`config.mk`:
```
export PLATFORM = asap7
export DESIGN_NAME = ahb2apb_bridge_ctrl
export DESIGN_NICKNAME = d
export VERILOG_FILES = /design/src/rtl/ahb2apb_pkg.sv /design/src/rtl/ahb2apb_addr_decode.sv /design/src/rtl/ahb2apb_bridge_ctrl.sv
export SDC_FILE = /design/constraint.sdc
export NUM_CORES = 1
export LEC_CHECK = 0
export BUFFER_PORTS_ARGS = -buffer_cell BUFx4_ASAP7_75t_R
export CAP_MARGIN = 25
export CORE_MARGIN = 1
export CORE_UTILIZATION = 30
export CORNER = WC
export CTS_CLUSTER_DIAMETER = 40
export DETAILED_ROUTE_END_ITERATION = 7
export MAX_ROUTING_LAYER = M5
export SYNTH_ARGS = -nofsm -noshare
export SYNTH_HDL_FRONTEND = slang
export SYNTH_SLANG_ARGS = --single-unit
```
`constraint.sdc`:
```
# times in ps, capacitances in fF
create_clock -name clk -period 505 [get_ports clk]
set_input_delay 101 -clock clk [delete_from_list [all_inputs] [get_ports clk]]
set_output_delay 101 -clock clk [all_outputs]
set_load 2 [all_outputs]
```
`src/rtl/ahb2apb_pkg.sv`:
```
// Shared types and constants for the AHB-to-APB bridge controller.
package ahb2apb_pkg;

  localparam int unsigned ADDR_W = 32;
  localparam int unsigned DATA_W = 32;

  // Default APB address window: four 64 MiB slots starting at 0x8000_0000
  localparam logic [ADDR_W-1:0] DEF_BASE_ADDR  = 32'h8000_0000;
  localparam logic [ADDR_W-1:0] DEF_SLAVE_SPAN = 32'h0400_0000;
  localparam int unsigned       DEF_NUM_SLAVES = 4;

  typedef enum logic [1:0] {
    HT_IDLE   = 2'b00,
    HT_BUSY   = 2'b01,
    HT_NONSEQ = 2'b10,
    HT_SEQ    = 2'b11
  } htrans_t;

  // Burst encodings; bursts are split into independent APB beats, so these are informational
  localparam logic [2:0] HBURST_SINGLE = 3'b000;
  localparam logic [2:0] HBURST_WRAP4  = 3'b010;
  localparam logic [2:0] HBURST_INCR4  = 3'b011;
  localparam logic [2:0] HBURST_WRAP8  = 3'b100;
  localparam logic [2:0] HBURST_INCR8  = 3'b101;
  localparam logic [2:0] HBURST_WRAP16 = 3'b110;
  localparam logic [2:0] HBURST_INCR16 = 3'b111;

  localparam logic [1:0] HRESP_OKAY  = 2'b00;
  localparam logic [1:0] HRESP_ERROR = 2'b01;

  typedef enum logic [2:0] {
    ST_IDLE,
    ST_WWAIT,
    ST_WSETUP,
    ST_WENABLE,
    ST_RSETUP,
    ST_RENABLE,
    ST_ERR1,
    ST_ERR2
  } bridge_state_t;

endpackage

```
`src/rtl/ahb2apb_addr_decode.sv`:
```
// Address-phase decoder: qualifies an AHB transfer and maps its address to a one-hot APB slave select.
module ahb2apb_addr_decode
  import ahb2apb_pkg::*;
#(
  parameter logic [ADDR_W-1:0] BASE_ADDR  = DEF_BASE_ADDR,
  parameter logic [ADDR_W-1:0] SLAVE_SPAN = DEF_SLAVE_SPAN,
  parameter int unsigned       NUM_SLAVES = DEF_NUM_SLAVES
) (
  input  logic                  Hreadyin,
  input  logic [1:0]            Htrans,
  input  logic [ADDR_W-1:0]     Haddr,
  output logic                  valid_c,
  output logic                  err_c,
  output logic [NUM_SLAVES-1:0] sel_c
);

  // Window arithmetic carried at 33 bits so the top of the window cannot wrap
  localparam logic [ADDR_W:0] SPAN_X = {1'b0, SLAVE_SPAN};
  localparam logic [ADDR_W:0] WINDOW = 33'(NUM_SLAVES) * SPAN_X;

  logic            active_c;
  logic            in_win_c;
  logic [ADDR_W:0] off_c;

  // Qualify the transfer and pick the slot the offset falls into
  always_comb begin
    active_c = Hreadyin && ((Htrans == HT_NONSEQ) || (Htrans == HT_SEQ));
    off_c    = {1'b0, Haddr} - {1'b0, BASE_ADDR};
    in_win_c = (Haddr >= BASE_ADDR) && (off_c < WINDOW);
    valid_c  = active_c && in_win_c;
    err_c    = active_c && !in_win_c;
    sel_c    = '0;
    for (int i = 0; i < int'(NUM_SLAVES); i++) begin
      sel_c[i] = in_win_c && (off_c >= 33'(i) * SPAN_X) && (off_c < 33'(i + 1) * SPAN_X);
    end
  end

endmodule

```
`src/rtl/ahb2apb_bridge_ctrl.sv`:
```
// AHB slave / APB master bridge controller: one APB SETUP+ENABLE pair per accepted AHB beat.
// Optional feature macro AHB2APB_ERR_RESP_EN: out-of-window transfers get a two-cycle ERROR response.
module ahb2apb_bridge_ctrl
  import ahb2apb_pkg::*;
#(
  parameter logic [ADDR_W-1:0] BASE_ADDR  = DEF_BASE_ADDR,
  parameter logic [ADDR_W-1:0] SLAVE_SPAN = DEF_SLAVE_SPAN,
  parameter int unsigned       NUM_SLAVES = DEF_NUM_SLAVES
) (
  input  logic                  clk,
  input  logic                  Hrst,
  input  logic                  Hwrite,
  input  logic                  Hreadyin,
  input  logic [1:0]            Htrans,
  input  logic [2:0]            Hsize,
  input  logic [ADDR_W-1:0]     Haddr,
  input  logic [DATA_W-1:0]     Hwdata,
  output logic                  Hreadyout,
  output logic [1:0]            Hresp,
  output logic [DATA_W-1:0]     Hrdata,
  input  logic [DATA_W-1:0]     Prdata,
  output logic [ADDR_W-1:0]     Paddr,
  output logic [DATA_W-1:0]     Pwdata,
  output logic                  Pwrite,
  output logic [NUM_SLAVES-1:0] Pselx,
  output logic                  Penable
);

  bridge_state_t         state_q, state_d;
  logic [ADDR_W-1:0]     addr_q, addr_d;
  logic                  write_q, write_d;
  logic [NUM_SLAVES-1:0] sel_q, sel_d;
  logic [ADDR_W-1:0]     paddr_q, paddr_d;
  logic [DATA_W-1:0]     pwdata_q, pwdata_d;
  logic                  pwrite_q, pwrite_d;
  logic [NUM_SLAVES-1:0] pselx_q, pselx_d;
  logic                  penable_q, penable_d;

  logic                  valid_c;
  logic                  err_c;
  logic [NUM_SLAVES-1:0] sel_c;
  logic                  unused_c;

  ahb2apb_addr_decode #(
    .BASE_ADDR  (BASE_ADDR),
    .SLAVE_SPAN (SLAVE_SPAN),
    .NUM_SLAVES (NUM_SLAVES)
  ) u_decode (
    .Hreadyin (Hreadyin),
    .Htrans   (Htrans),
    .Haddr    (Haddr),
    .valid_c  (valid_c),
    .err_c    (err_c),
    .sel_c    (sel_c)
  );

  // Transfer size is accepted but has no effect on the APB side
`ifdef AHB2APB_ERR_RESP_EN
  assign unused_c = ^Hsize;
`else
  assign unused_c = ^{Hsize, err_c};
`endif

  // State and APB output registers
  always_ff @(posedge clk) begin
    if (Hrst) begin
      state_q   <= ST_IDLE;
      addr_q    <= '0;
      write_q   <= 1'b0;
      sel_q     <= '0;
      paddr_q   <= '0;
      pwdata_q  <= '0;
      pwrite_q  <= 1'b0;
      pselx_q   <= '0;
      penable_q <= 1'b0;
    end else begin
      state_q   <= state_d;
      addr_q    <= addr_d;
      write_q   <= write_d;
      sel_q     <= sel_d;
      paddr_q   <= paddr_d;
      pwdata_q  <= pwdata_d;
      pwrite_q  <= pwrite_d;
      pselx_q   <= pselx_d;
      penable_q <= penable_d;
    end
  end

  // Next state, address-phase capture, and APB outputs derived from the upcoming state
  always_comb begin
    state_d   = state_q;
    addr_d    = addr_q;
    write_d   = write_q;
    sel_d     = sel_q;
    paddr_d   = paddr_q;
    pwdata_d  = pwdata_q;
    pwrite_d  = pwrite_q;
    pselx_d   = '0;
    penable_d = 1'b0;

    case (state_q)
      ST_WWAIT: begin
        pwdata_d = Hwdata;
        state_d  = ST_WSETUP;
      end
      ST_WSETUP: state_d = ST_WENABLE;
      ST_RSETUP: state_d = ST_RENABLE;
      ST_ERR1:   state_d = ST_ERR2;
      // Hreadyout is high in these states, so a new address phase is sampled
      ST_IDLE, ST_WENABLE, ST_RENABLE, ST_ERR2: begin
        if (valid_c) begin
          addr_d  = Haddr;
          write_d = Hwrite;
          sel_d   = sel_c;
          state_d = Hwrite ? ST_WWAIT : ST_RSETUP;
        end
`ifdef AHB2APB_ERR_RESP_EN
        else if (err_c) begin
          state_d = ST_ERR1;
        end
`endif
        else begin
          state_d = ST_IDLE;
        end
      end
      default: state_d = ST_IDLE;
    endcase

    // Reads enter SETUP straight from the address phase, writes via the captured pipeline
    case (state_d)
      ST_WSETUP: begin
        paddr_d  = addr_q;
        pwrite_d = write_q;
        pselx_d  = sel_q;
      end
      ST_RSETUP: begin
        paddr_d  = Haddr;
        pwrite_d = 1'b0;
        pselx_d  = sel_c;
      end
      ST_WENABLE, ST_RENABLE: begin
        pselx_d   = pselx_q;
        penable_d = 1'b1;
      end
      default: ;
    endcase
  end

  // AHB-side responses decoded from the registered state
  always_comb begin
    Hreadyout = !((state_q == ST_WWAIT) || (state_q == ST_WSETUP) ||
                  (state_q == ST_RSETUP) || (state_q == ST_ERR1));
    Hrdata    = (state_q == ST_RENABLE) ? Prdata : '0;
  end

`ifdef AHB2APB_ERR_RESP_EN
  assign Hresp = ((state_q == ST_ERR1) || (state_q == ST_ERR2)) ? HRESP_ERROR : HRESP_OKAY;
`else
  assign Hresp = HRESP_OKAY;
`endif

  assign Paddr   = paddr_q;
  assign Pwdata  = pwdata_q;
  assign Pwrite  = pwrite_q;
  assign Pselx   = pselx_q;
  assign Penable = penable_q;

endmodule
```
# After elaboration in Yosys (flattened, before gate mapping)
# Cells that the tools add are included.
# totals
register_bits,110
word_cells,59
input_bits,105
output_inout_bits,105
# classes
reduce_logical,20
n_eq_ne,13
addsub,1
n_mux,8
order_cmp,8
# op_table
cell,count
greater-or-equal comparator 33 x 28 -> 1 bit (second input constant),2
< comparator 33 x 28 -> 1 bit (second input constant),2
case mux 32 bit (2 select lines),1
greater-or-equal comparator 33 x 27 -> 1 bit (second input constant),1
< comparator 33 x 27 -> 1 bit (second input constant),1
< comparator 33 x 29 -> 1 bit (second input constant),1
subtractor 32 x 32 -> 33 bit (second input constant),1
greater-or-equal comparator 32 bit (second input constant),1
2-to-1 mux 32 bit,1
== test 3 bit (second input constant),6
case mux 3 bit (5 select lines),1
== test 3 x 2 -> 1 bit (second input constant),4
case mux 4 bit (3 select lines),1
logical AND 1 bit,10
2-to-1 mux 3 bit,2
== test 2 bit (second input constant),2
logical OR 1 bit,4
OR reduction 4 bit,1
== test 3 x 1 -> 1 bit (second input constant),1
logical NOT 3 bit,1
case mux 1 bit (2 select lines),1
AND reduction 2 bit,1
nonzero test 2 bit,1
OR reduction 2 bit,1
2 further kinds,2

# Logic depth before layout (Yosys ltp)
# Gate-level depths: netlist of the first run.
# depth
depth_word,9
depth_mapped,8
depth_no_buf,6

# Modules after synthesis
# A second synthesis of the first run with hierarchy kept.
# hier_totals
hier_cells,717
area_unflattened_um2,86.824
# by_module_without_submodules
module,cells_per_inst,area_each_um2,instances,seq_area_each_um2
ahb2apb_bridge_ctrl,704,85.497,1,32.076
ahb2apb_addr_decode,13,1.327,1,0.000

# Worst setup path before layout of the first run
# Ideal clock, no wire load.
# synth_timing
path_type,flip-flop to output port
start,register state_q[0]
end,output port Hrdata[10]
required_ps,404.0
path_stages_with_launch,6
slack_ps,65.3
arrival_time_ps,338.7
path_buffers,2
path_cell_list,DFFHQNx1 -> INVx2 -> BUFx2 -> AND3x1 -> BUFx2 -> AND2x2
# synth_between
elab_chain_len,2
# synth_rtl
element,line_no,source
"start, declared",ahb2apb_bridge_ctrl.sv:29,"bridge_state_t state_q, state_d;"
"start signal, assigned",ahb2apb_bridge_ctrl.sv:77,state_q <= state_d;
== test 3 bit,ahb2apb_bridge_ctrl.sv:153,Hrdata = (state_q == ST_RENABLE) ? Prdata : '0;
2-to-1 mux 32 bit,ahb2apb_bridge_ctrl.sv:153,
"end, declared",ahb2apb_bridge_ctrl.sv:20,"output logic [DATA_W-1:0] Hrdata,"
# Every way passes these cells.

# Worst setup path after layout of the first run
# layout_timing
start,register state_q[1]
end,output port Hrdata[0]
# Same word-level chain as after synthesis.

==> flow_summary.json, run 1 <==
{
  "cts_tree": "done",
  "n_fill_cell": 1249,
  "timing.fmax_ghz": 2.05,
  "route.detailed.drc": 0,
  "worstReg2RegStart": "state_q[0]",
  "holdCritStartpoint": "Hrst",
  "rsz0062_at_grt": "true",
  "synth_top_area_share_pct": 41.0,
  "cap_violations": 0,
  "rows": 59,
  "portBuffers": 203,
  "hold_path.class": "in -> reg",
  "final_common_cell": "BUFx4",
  "fp.dieH_um": 18.2,
  "dr.pass1.iters": 4,
  "cts_buffers": 9,
  "antenna_left": 0,
  "start_kind": "flop",
  "yosys_most_used_dff": "DFFHQNx1",
  "power.total_uw": 364,
  "yosysTopAreaCell": "DFFHQNx1",
  "synth.cell_area_sq_um": 78.3,
  "drive_above_1_share_pct": 52.4,
  "vdd_drop_max_mv": 1.10,
  "crit_buf_inv": 2,
  "synth-compound-area-share_pct": 23.5,
  "synth.area.top_cells": "DFFHQNx1 (41%), OA211x2 (13%), BUFx2 (9.5%), INVx1 (6.2%), AND2x2 (5.8%)",
  "synthAdderAreaFrac_pct": 0,
  "seq_area_frac_synth_pct": 41.0,
  "layout_common_cells": "BUFx4 (212), DFFHQNx1 (110), INVx1 (110)",
  "total_leakage_power_nw": 1650,
  "tightest_slew_ps": 224,
  "grt_max_degree": 64,
  "die-area_sq_um": 330,
  "ys_seq_elements": 110,
  "synth_comb_area_leader": "compound AO/OA/AOI/OAI gates",
  "seqPwrFrac_pct": 57.2,
  "io_pins": 210,
  "slew_headroom_pct": 30.1,
  "comb_power_share_pct": 12.3,
  "path_class": "reg -> out",
  "avgSynthCellArea_sq_um": 0.119,
  "crit_start": "state_q[1]",
  "placed_cells_incl_taps": 880,
  "slowest_stage": "DFFHQNx1",
  "overflow": 0,
  "grt_pass1_vias": 5348,
  "worst_hold_path.endpoint": "addr_q[31]",
  "period_share_pct": 96.5,
  "run_status": "complete, no violations",
  "endpoint_kind": "primary output",
  "r2r_cells": 5,
  "r2r_end": "Paddr[10]",
  "final_area_sq_um": 97.6,
  "cp_top_family": "flip-flops",
  "fp.dieW_um": 18.2,
  "cts_hold_buf": 0,
  "post-route-min-period_ps": 487,
  "hpwl_mm": 1.32,
  "skew_ps": 8.70,
  "required_ps": 404,
  "max_stage_delay_ps": 111,
  "setup_viol": 0,
  "start_util_pct": 30.6,
  "num_vias": 5770,
  "drtIter0Drc": 155,
  "p_clk_share_pct": 30.5,
  "power.density_mw_per_mm2": 3730,
  "p_switching_uw": 95.4,
  "synth_xor_area_share_pct": 0.428,
  "synth.distinct_cells": 30,
  "drv_slew": 0,
  "wl_per_cell_um": 2.10,
  "clkLatencyLatePin_ps": 103,
  "nets": 882,
  "cts_sinks": 110,
  "synth-simple-area-share_pct": 16.9,
  "via_per_inst": 6.41,
  "ys_async_sr_fraction_pct": 0,
  "internal_power_uw": 267,
  "crit_fanout": 16,
  "synthCells": 659,
  "cp.arrival_ps": 386,
  "place_area_sq_um": 94.9,
  "wl_mm": 1.89,
  "yosys_warnings": 1,
  "grt_pass1_wl_mm": 2.81,
  "path_cells": "AND3x4 > BUFx6f > AND2x2 > BUFx4",
  "diodes": 0,
  "routabilityCongestion": 0.546,
  "cp_num_cells": 4,
  "clock-root-buffer": "BUFx4",
  "whs_path_depth": 2,
  "fin_cells": 900,
  "area_growth_pct": 24.7,
  "grt.total_usage_pct": 8.78,
  "setup-tns-final_ps": 0,
  "r2r_setup_slack_ps": 33,
  "hold_viol_final": 0,
  "final_util_pct": 38.1,
  "coreArea_sq_um": 256,
  "clock_path_buffers": 2,
  "htreeDepth": 3,
  "p_sw_share_pct": 26.2,
  "path_clk_slew_ps": 57
}
-- power by group through the flow --
stage | Sequential (mW) | Combinational, mW | Clock, mW
floorplan | 0.217 | 0.0234 | 0
finish | 0.208 | 0.0448 | 0.111
global placement | 0.217 | 0.0448 | 0
CTS | 0.208 | 0.0451 | 0.114
global route | 0.209 | 0.0470 | 0.119
detailed placement | 0.217 | 0.0448 | 0
-- cell type report --
cell class                 count  area [sq um]  share of cell area [%]
sequential                   110          32.1                    32.9
timing repair buffer         226          22.9                    23.4
tap                          118          3.44                    3.52
clock inverter                 7          1.14                    1.16
clock buffer                   9         0.919                   0.941
inverter                     113          5.02                    5.14
multi-input combinational    315          32.1                    32.9
tie                            2        0.0875                  0.0896
-- what timing repair did --
item	4_1_cts	5_1_grt
pin swaps	0	1
cloned	1	0
gates resized for setup	7	2
setup buffers	2	1
setup endpoints to repair	32	32
-- per-layer routing --
layer	share of wire, %	global-route usage (%)	up-vias	wire length, um
M7	0	-	-	0
M6	0	-	0	0
M5	4.6	2.33	0	87
M4	9.5	2.36	85	179
M3	41	11.6	341	783
M2	45	17.1	3003	842
M1	-	-	2341	-
-- worst max path at each step --
stage,to,slack (ps)
detailed placement,Paddr[6],59
finish,Hrdata[0],18
CTS,Hrdata[14],2
floorplan,Hrdata[10],65
global placement,Paddr[10],58
global route,Hrdata[21],-0.7
-- per-stage QoR --
stage / hold slack [ps] / setup WS (ps)
2_1_floorplan: 75.3 / 65.3
3_3_place_gp: 77.5 / 57.7
3_5_place_dp: 78.3 / 59.3
4_1_cts: 24.4 / 1.77
5_1_grt: 18.9 / -0.664
6_report: 27.5 / 17.8
-- synthesized netlist by cell type, types with 2 or more instances --
master / n
OA21x2: 18
OA211x2: 85
AO221x1: 11
AO21x1: 41
AND4x1: 3
AND2x2: 52
AND2x4: 2
INVx1: 111
DFFHQNx1: 110
BUFx3: 16
BUFx2: 102
OR4x1: 3
OR3x1: 35
AO221x2: 4
AOI21x1: 3
NAND2x1: 19
AND3x1: 31
-- cells by family after synthesis --
kind of cell           count (synthesis)
buffers and inverters                233
XOR/XNOR                               2
flip-flops                           110
AND/OR/NAND/NOR                      148
other                                  1
AO/OA/AOI/OAI                        165
-- registers in the layout (all words and copies together) (netlist names) --
name / cells
Paddr: 32
Pwdata: 32
Pselx: 4
write_q: 1
Pwrite: 1
sel_q: 4
state_q: 3
Penable: 1
addr_q: 32
Power figures use the tool's default switching activity.
==> run 2: changes to the inputs <==
- ABC_AREA: not set -> 1
- SYNTH_HIERARCHICAL: not set -> 1
- SYNTH_MINIMUM_KEEP_SIZE: not set -> 0
- clock period: 505 -> 570 ps (I/O delays scaled with it)
==> flow_summary.json, run 2 <==
{
  "nets": 956,
  "final_area_sq_um": 108,
  "drtIter0Drc": 127,
  "grt_max_degree": 60,
  "synthCells": 662,
  "diodes": 0,
  "required_ps": 456,
  "portBuffers": 203,
  "cts_buffers": 9,
  "start_kind": "flop",
  "fp.dieH_um": 18.7,
  "clock_path_buffers": 2,
  "fp.dieW_um": 18.7,
  "layout_common_cells": "BUFx4 (211), DFFHQNx1 (109), INVx1 (90)",
  "r2r_setup_slack_ps": 50,
  "antenna_left": 0,
  "num_vias": 6063,
  "cp.arrival_ps": 423,
  "slew_headroom_pct": 18.0,
  "setup-tns-final_ps": 0,
  "place_area_sq_um": 105,
  "drive_above_1_share_pct": 40.4,
  "routabilityCongestion": 0.616,
  "wl_m3_um": 850,
  "rows": 61,
  "dr.pass1.iters": 3,
  "final_common_cell": "BUFx4",
  "path_cells": "NOR2x2 > BUFx6f > AND3x1 > BUFx4",
  "grt_pass1_wl_mm": 3.08,
  "power.density_mw_per_mm2": 3090,
  "vdd_drop_max_mv": 1.34,
  "path_class": "reg -> out",
  "synth.cell_area_sq_um": 83.4,
  "crit_buf_inv": 2,
  "rsz0062_at_grt": "false",
  "max_stage_delay_ps": 114,
  "hpwl_mm": 1.46,
  "skew_ps": 7.75,
  "drt-m2-wl_um": 900,
  "final_util_pct": 39.5,
  "endpoint_kind": "primary output",
  "fin_ws_ps": 33.3,
  "hold_path.class": "in -> reg",
  "wl_mm": 2.01,
  "hold_viol_final": 0,
  "crit_fanout": 33,
  "clock-root-buffer": "BUFx4",
  "htreeDepth": 3,
  "cap_violations": 0,
  "grt_pass1_vias": 5846,
  "power.total_uw": 335,
  "clkLatencyLatePin_ps": 100,
  "area_growth_pct": 29.8,
  "cts_tree": "done",
  "overflow": 0,
  "run_status": "complete, no violations",
  "route.detailed.drc": 0,
  "slowest_stage": "DFFHQNx1",
  "drv_slew": 0,
  "cp_top_family": "flip-flops",
  "cts_sinks": 110,
  "total_leakage_power_nw": 1690,
  "yosys_warnings": 33,
  "coreArea_sq_um": 274,
  "wl_m4_um": 186,
  "timing.fmax_ghz": 1.86,
  "via_per_inst": 6.20,
  "n_fill_cell": 1401,
  "post-route-min-period_ps": 537,
  "tightest_slew_ps": 262,
  "setup_viol": 0,
  "cts_hold_buf": 0,
  "die-area_sq_um": 349,
  "post-place-ws_ps": 32.5,
  "path_clk_slew_ps": 53,
  "start_util_pct": 30.5,
  "wl_per_cell_um": 2.06,
  "period_share_pct": 94.2,
  "avgSynthCellArea_sq_um": 0.126,
  "grt.total_usage_pct": 9.09,
  "io_pins": 210
}
[run 2: worst paths after layout]
check | cells after the start | start | endpoint
setup / recovery | 4 | state_q[0] | Hrdata[30]
hold / removal | 2 | Hrst | Paddr[23]
setup reg to reg | 8 | state_q[0] | Pwdata[0]
hold reg to reg | 1 | write_q | write_q
[run 2: layout make-up]
| cell class | count | area, sq um | area share (%) |
|---|---|---|---|
| well taps | 122 | 3.56 | 3.28 |
| repair buffers | 231 | 23.4 | 21.6 |
| tie cells | 2 | 0.0875 | 0.0808 |
| inverters | 99 | 4.49 | 4.15 |
| clock buffers | 11 | 1.47 | 1.36 |
| flip-flops and latches | 110 | 32.1 | 29.6 |
| clock inverters | 5 | 1.15 | 1.06 |
| multi-input cells | 398 | 42.1 | 38.9 |
[run 2: repair_timing]
action	CTS	global route
pin swaps	0	1
setup endpoints to repair	32	2
setup buffers	1	5
gates resized for setup	1	0
[run 2: layer usage]
| metal | track usage [%] | part of all wire, % | vias to the layer above |
|---|---|---|---|
| M7 | - | 0 | - |
| M6 | - | 0 | 0 |
| M5 | 1.96 | 3.7 | 0 |
| M4 | 2.46 | 9.2 | 78 |
| M3 | 12.5 | 42 | 326 |
| M2 | 17.3 | 45 | 3161 |
| M1 | - | - | 2498 |
[run 2: per-stage QoR]
step / std cells / hold WS [ps]
finish: 978 / 40.3
global route: 978 / 32.6
CTS: 973 / 36.4
detailed placement: 956 / 93.2
global placement: 956 / 93.4
floorplan: 663 / 89.2
[run 2: power breakdown]
group | total [mW] | switching (mW) | internal (mW)
Clock | 0.109 | 0.0651 | 0.0438
Sequential | 0.183 | 0.000728 | 0.182
Combinational | 0.0433 | 0.0200 | 0.0219
==> run 3: changes to the inputs <==
--- a/config.mk
+++ b/config.mk
@@ -10,2 +10,4 @@
 export CAP_MARGIN = 25
+export CELL_PAD_IN_SITES_DETAIL_PLACEMENT = 1
+export CELL_PAD_IN_SITES_GLOBAL_PLACEMENT = 2
 export CORE_MARGIN = 1
@@ -16,2 +18,3 @@
 export MAX_ROUTING_LAYER = M5
+export PLACE_DENSITY_LB_ADDON = 0.1
 export SYNTH_ARGS = -nofsm -noshare
==> constraint.sdc (replaced) <==
# times in ps, capacitances in fF
create_clock -name clk -period 570 [get_ports clk]
set_input_delay 0 -clock clk [delete_from_list [all_inputs] [get_ports clk]]
set_output_delay 0 -clock clk [all_outputs]
set_load 2 [all_outputs]
==> flow_summary.json, run 3 (synthesis results as in run 2) <==
{
  "total_leakage_power_nw": 1860,
  "slowest_stage": "DFFHQNx1",
  "hpwl_mm": 1.58,
  "power.total_uw": 357,
  "vdd_drop_max_mv": 1.93,
  "layout_common_cells": "BUFx4 (212), BUFx2 (197), DFFHQNx1 (109)",
  "endpoint_kind": "primary output",
  "tightest_slew_ps": 231,
  "power.density_mw_per_mm2": 2950,
  "wl_per_cell_um": 2.04,
  "crit_buf_inv": 3,
  "post-place-ws_ps": 52.3,
  "cp_top_family": "buffers and inverters",
  "routabilityCongestion": 0.553,
  "slew_headroom_pct": 27.8,
  "rows": 61,
  "fp.dieW_um": 18.7,
  "skew_ps": 7.03,
  "place_area_sq_um": 105,
  "fin_ws_ps": 43.2,
  "path_class": "reg -> out",
  "drv_slew": 0,
  "setup-tns-final_ps": 0,
  "diodes": 0,
  "post-route-min-period_ps": 527,
  "crit_fanout": 20,
  "cts_tree": "done",
  "path_cells": "NAND3x2 > BUFx3 > AND2x4 > BUFx3 > BUFx4",
  "r2r_setup_slack_ps": 53,
  "timing.fmax_ghz": 1.90,
  "path_clk_slew_ps": 48,
  "num_vias": 6993,
  "grt_pass1_vias": 7380,
  "hold_viol_final": 0,
  "via_per_inst": 6.04,
  "area_growth_pct": 44.9,
  "setup_viol": 0,
  "antenna_left": 0,
  "die-area_sq_um": 349,
  "portBuffers": 203,
  "final_area_sq_um": 121,
  "drive_above_1_share_pct": 50.6,
  "cap_violations": 0,
  "cts_buffers": 9,
  "dr.pass1.iters": 2,
  "wl_mm": 2.36,
  "io_pins": 210,
  "hold_path.class": "in -> reg",
  "start_kind": "flop",
  "cts_sinks": 110,
  "clock_path_buffers": 2,
  "run_status": "complete, no violations",
  "nets": 1135,
  "grt.total_usage_pct": 10.6,
  "rsz0062_at_grt": "false",
  "grt_max_degree": 56,
  "coreArea_sq_um": 274,
  "route.detailed.drc": 0,
  "period_share_pct": 92.4,
  "final_common_cell": "BUFx4",
  "grt_pass1_wl_mm": 3.63,
  "cp.arrival_ps": 527,
  "htreeDepth": 3,
  "start_util_pct": 30.5,
  "overflow": 0,
  "cp_common_cell": "BUFx3",
  "clock-root-buffer": "BUFx4",
  "fp.dieH_um": 18.7,
  "clkLatencyLatePin_ps": 101,
  "max_stage_delay_ps": 117,
  "required_ps": 570,
  "drtIter0Drc": 38
}
-- run 3: cell types whose count changed in the layout (fill, tap and decap cells not counted), sizes merged --
| cell | change |
|---|---|
| NOR2 | +1 |
| CKINVDC | -2 |
| BUF | +180 |
-- run 3: worst register-to-register path, stage by stage, from the launching register on --
cell and delay (ps):
DFFHQNx1 118, INVx2 31, OAI21x1 53, NAND2x2 55, BUFx2 81, NOR2x2 76, AOI21x1 30, BUFx2 35
AOI21x1 16
-- run 3: report_power, final --
| group | internal, mW | leakage, nW | switching (mW) |
|---|---|---|---|
| Clock | 0.0523 | 40.3 | 0.0633 |
| Sequential | 0.182 | 277 | 0.000758 |
| Combinational | 0.0327 | 1540 | 0.0240 |
-- run 3: path summary, 6_finish.rpt --
kind / cells after the start / from / end
setup / recovery: 5 / state_q[1] / Hreadyout
hold / removal: 5 / Haddr[31] / Paddr[31]
setup reg to reg: 8 / state_q[1] / Paddr[8]
hold reg to reg: 1 / write_q / write_q
-- run 3: layer usage --
metal / part of all wire, % / routed length (um) / GRT usage, %
M6: 0 / 0 / -
M7: 0 / 0 / -
M5: 5.2 / 124 / 2.64
M2: 39 / 912 / 16.6
M4: 6.2 / 146 / 2.16
M3: 50 / 1180 / 18.0
-- run 3: layout make-up --
| class | count | area [sq um] |
|---|---|---|
| Fill cell | 1795 | 153 |
| Multi-Input combinational cell | 399 | 42.2 |
| Timing Repair Buffer | 409 | 36.1 |
| Sequential cell | 110 | 32.1 |
| Inverter | 99 | 4.49 |
| Tap cell | 122 | 3.56 |
| Clock buffer | 13 | 1.84 |
| Clock inverter | 3 | 0.554 |
| Tie cell | 2 | 0.0875 |
-- run 3: repair_timing --
| item | in CTS | in global routing |
|---|---|---|
| pin swaps | 0 | 1 |
| hold buffers | 183 | 4 |
| setup buffers | 0 | 2 |
| resized for setup | 2 | 1 |
| endpoints found under the hold margin | 104 | 4 |
| endpoints found under the setup margin | 1 | 14 |
| gates cloned | 0 | 1 |
-- run 3: metrics by stage --
stage                     instances  util, %  hold slack (ps)
after CTS                      1150     43.9            0.218
final                          1157     44.2             4.30
after global placement          951     38.2             53.9
after floorplan                 663        -             10.2
after global routing           1157     44.2            0.404
after detailed placement        951     38.2             54.4
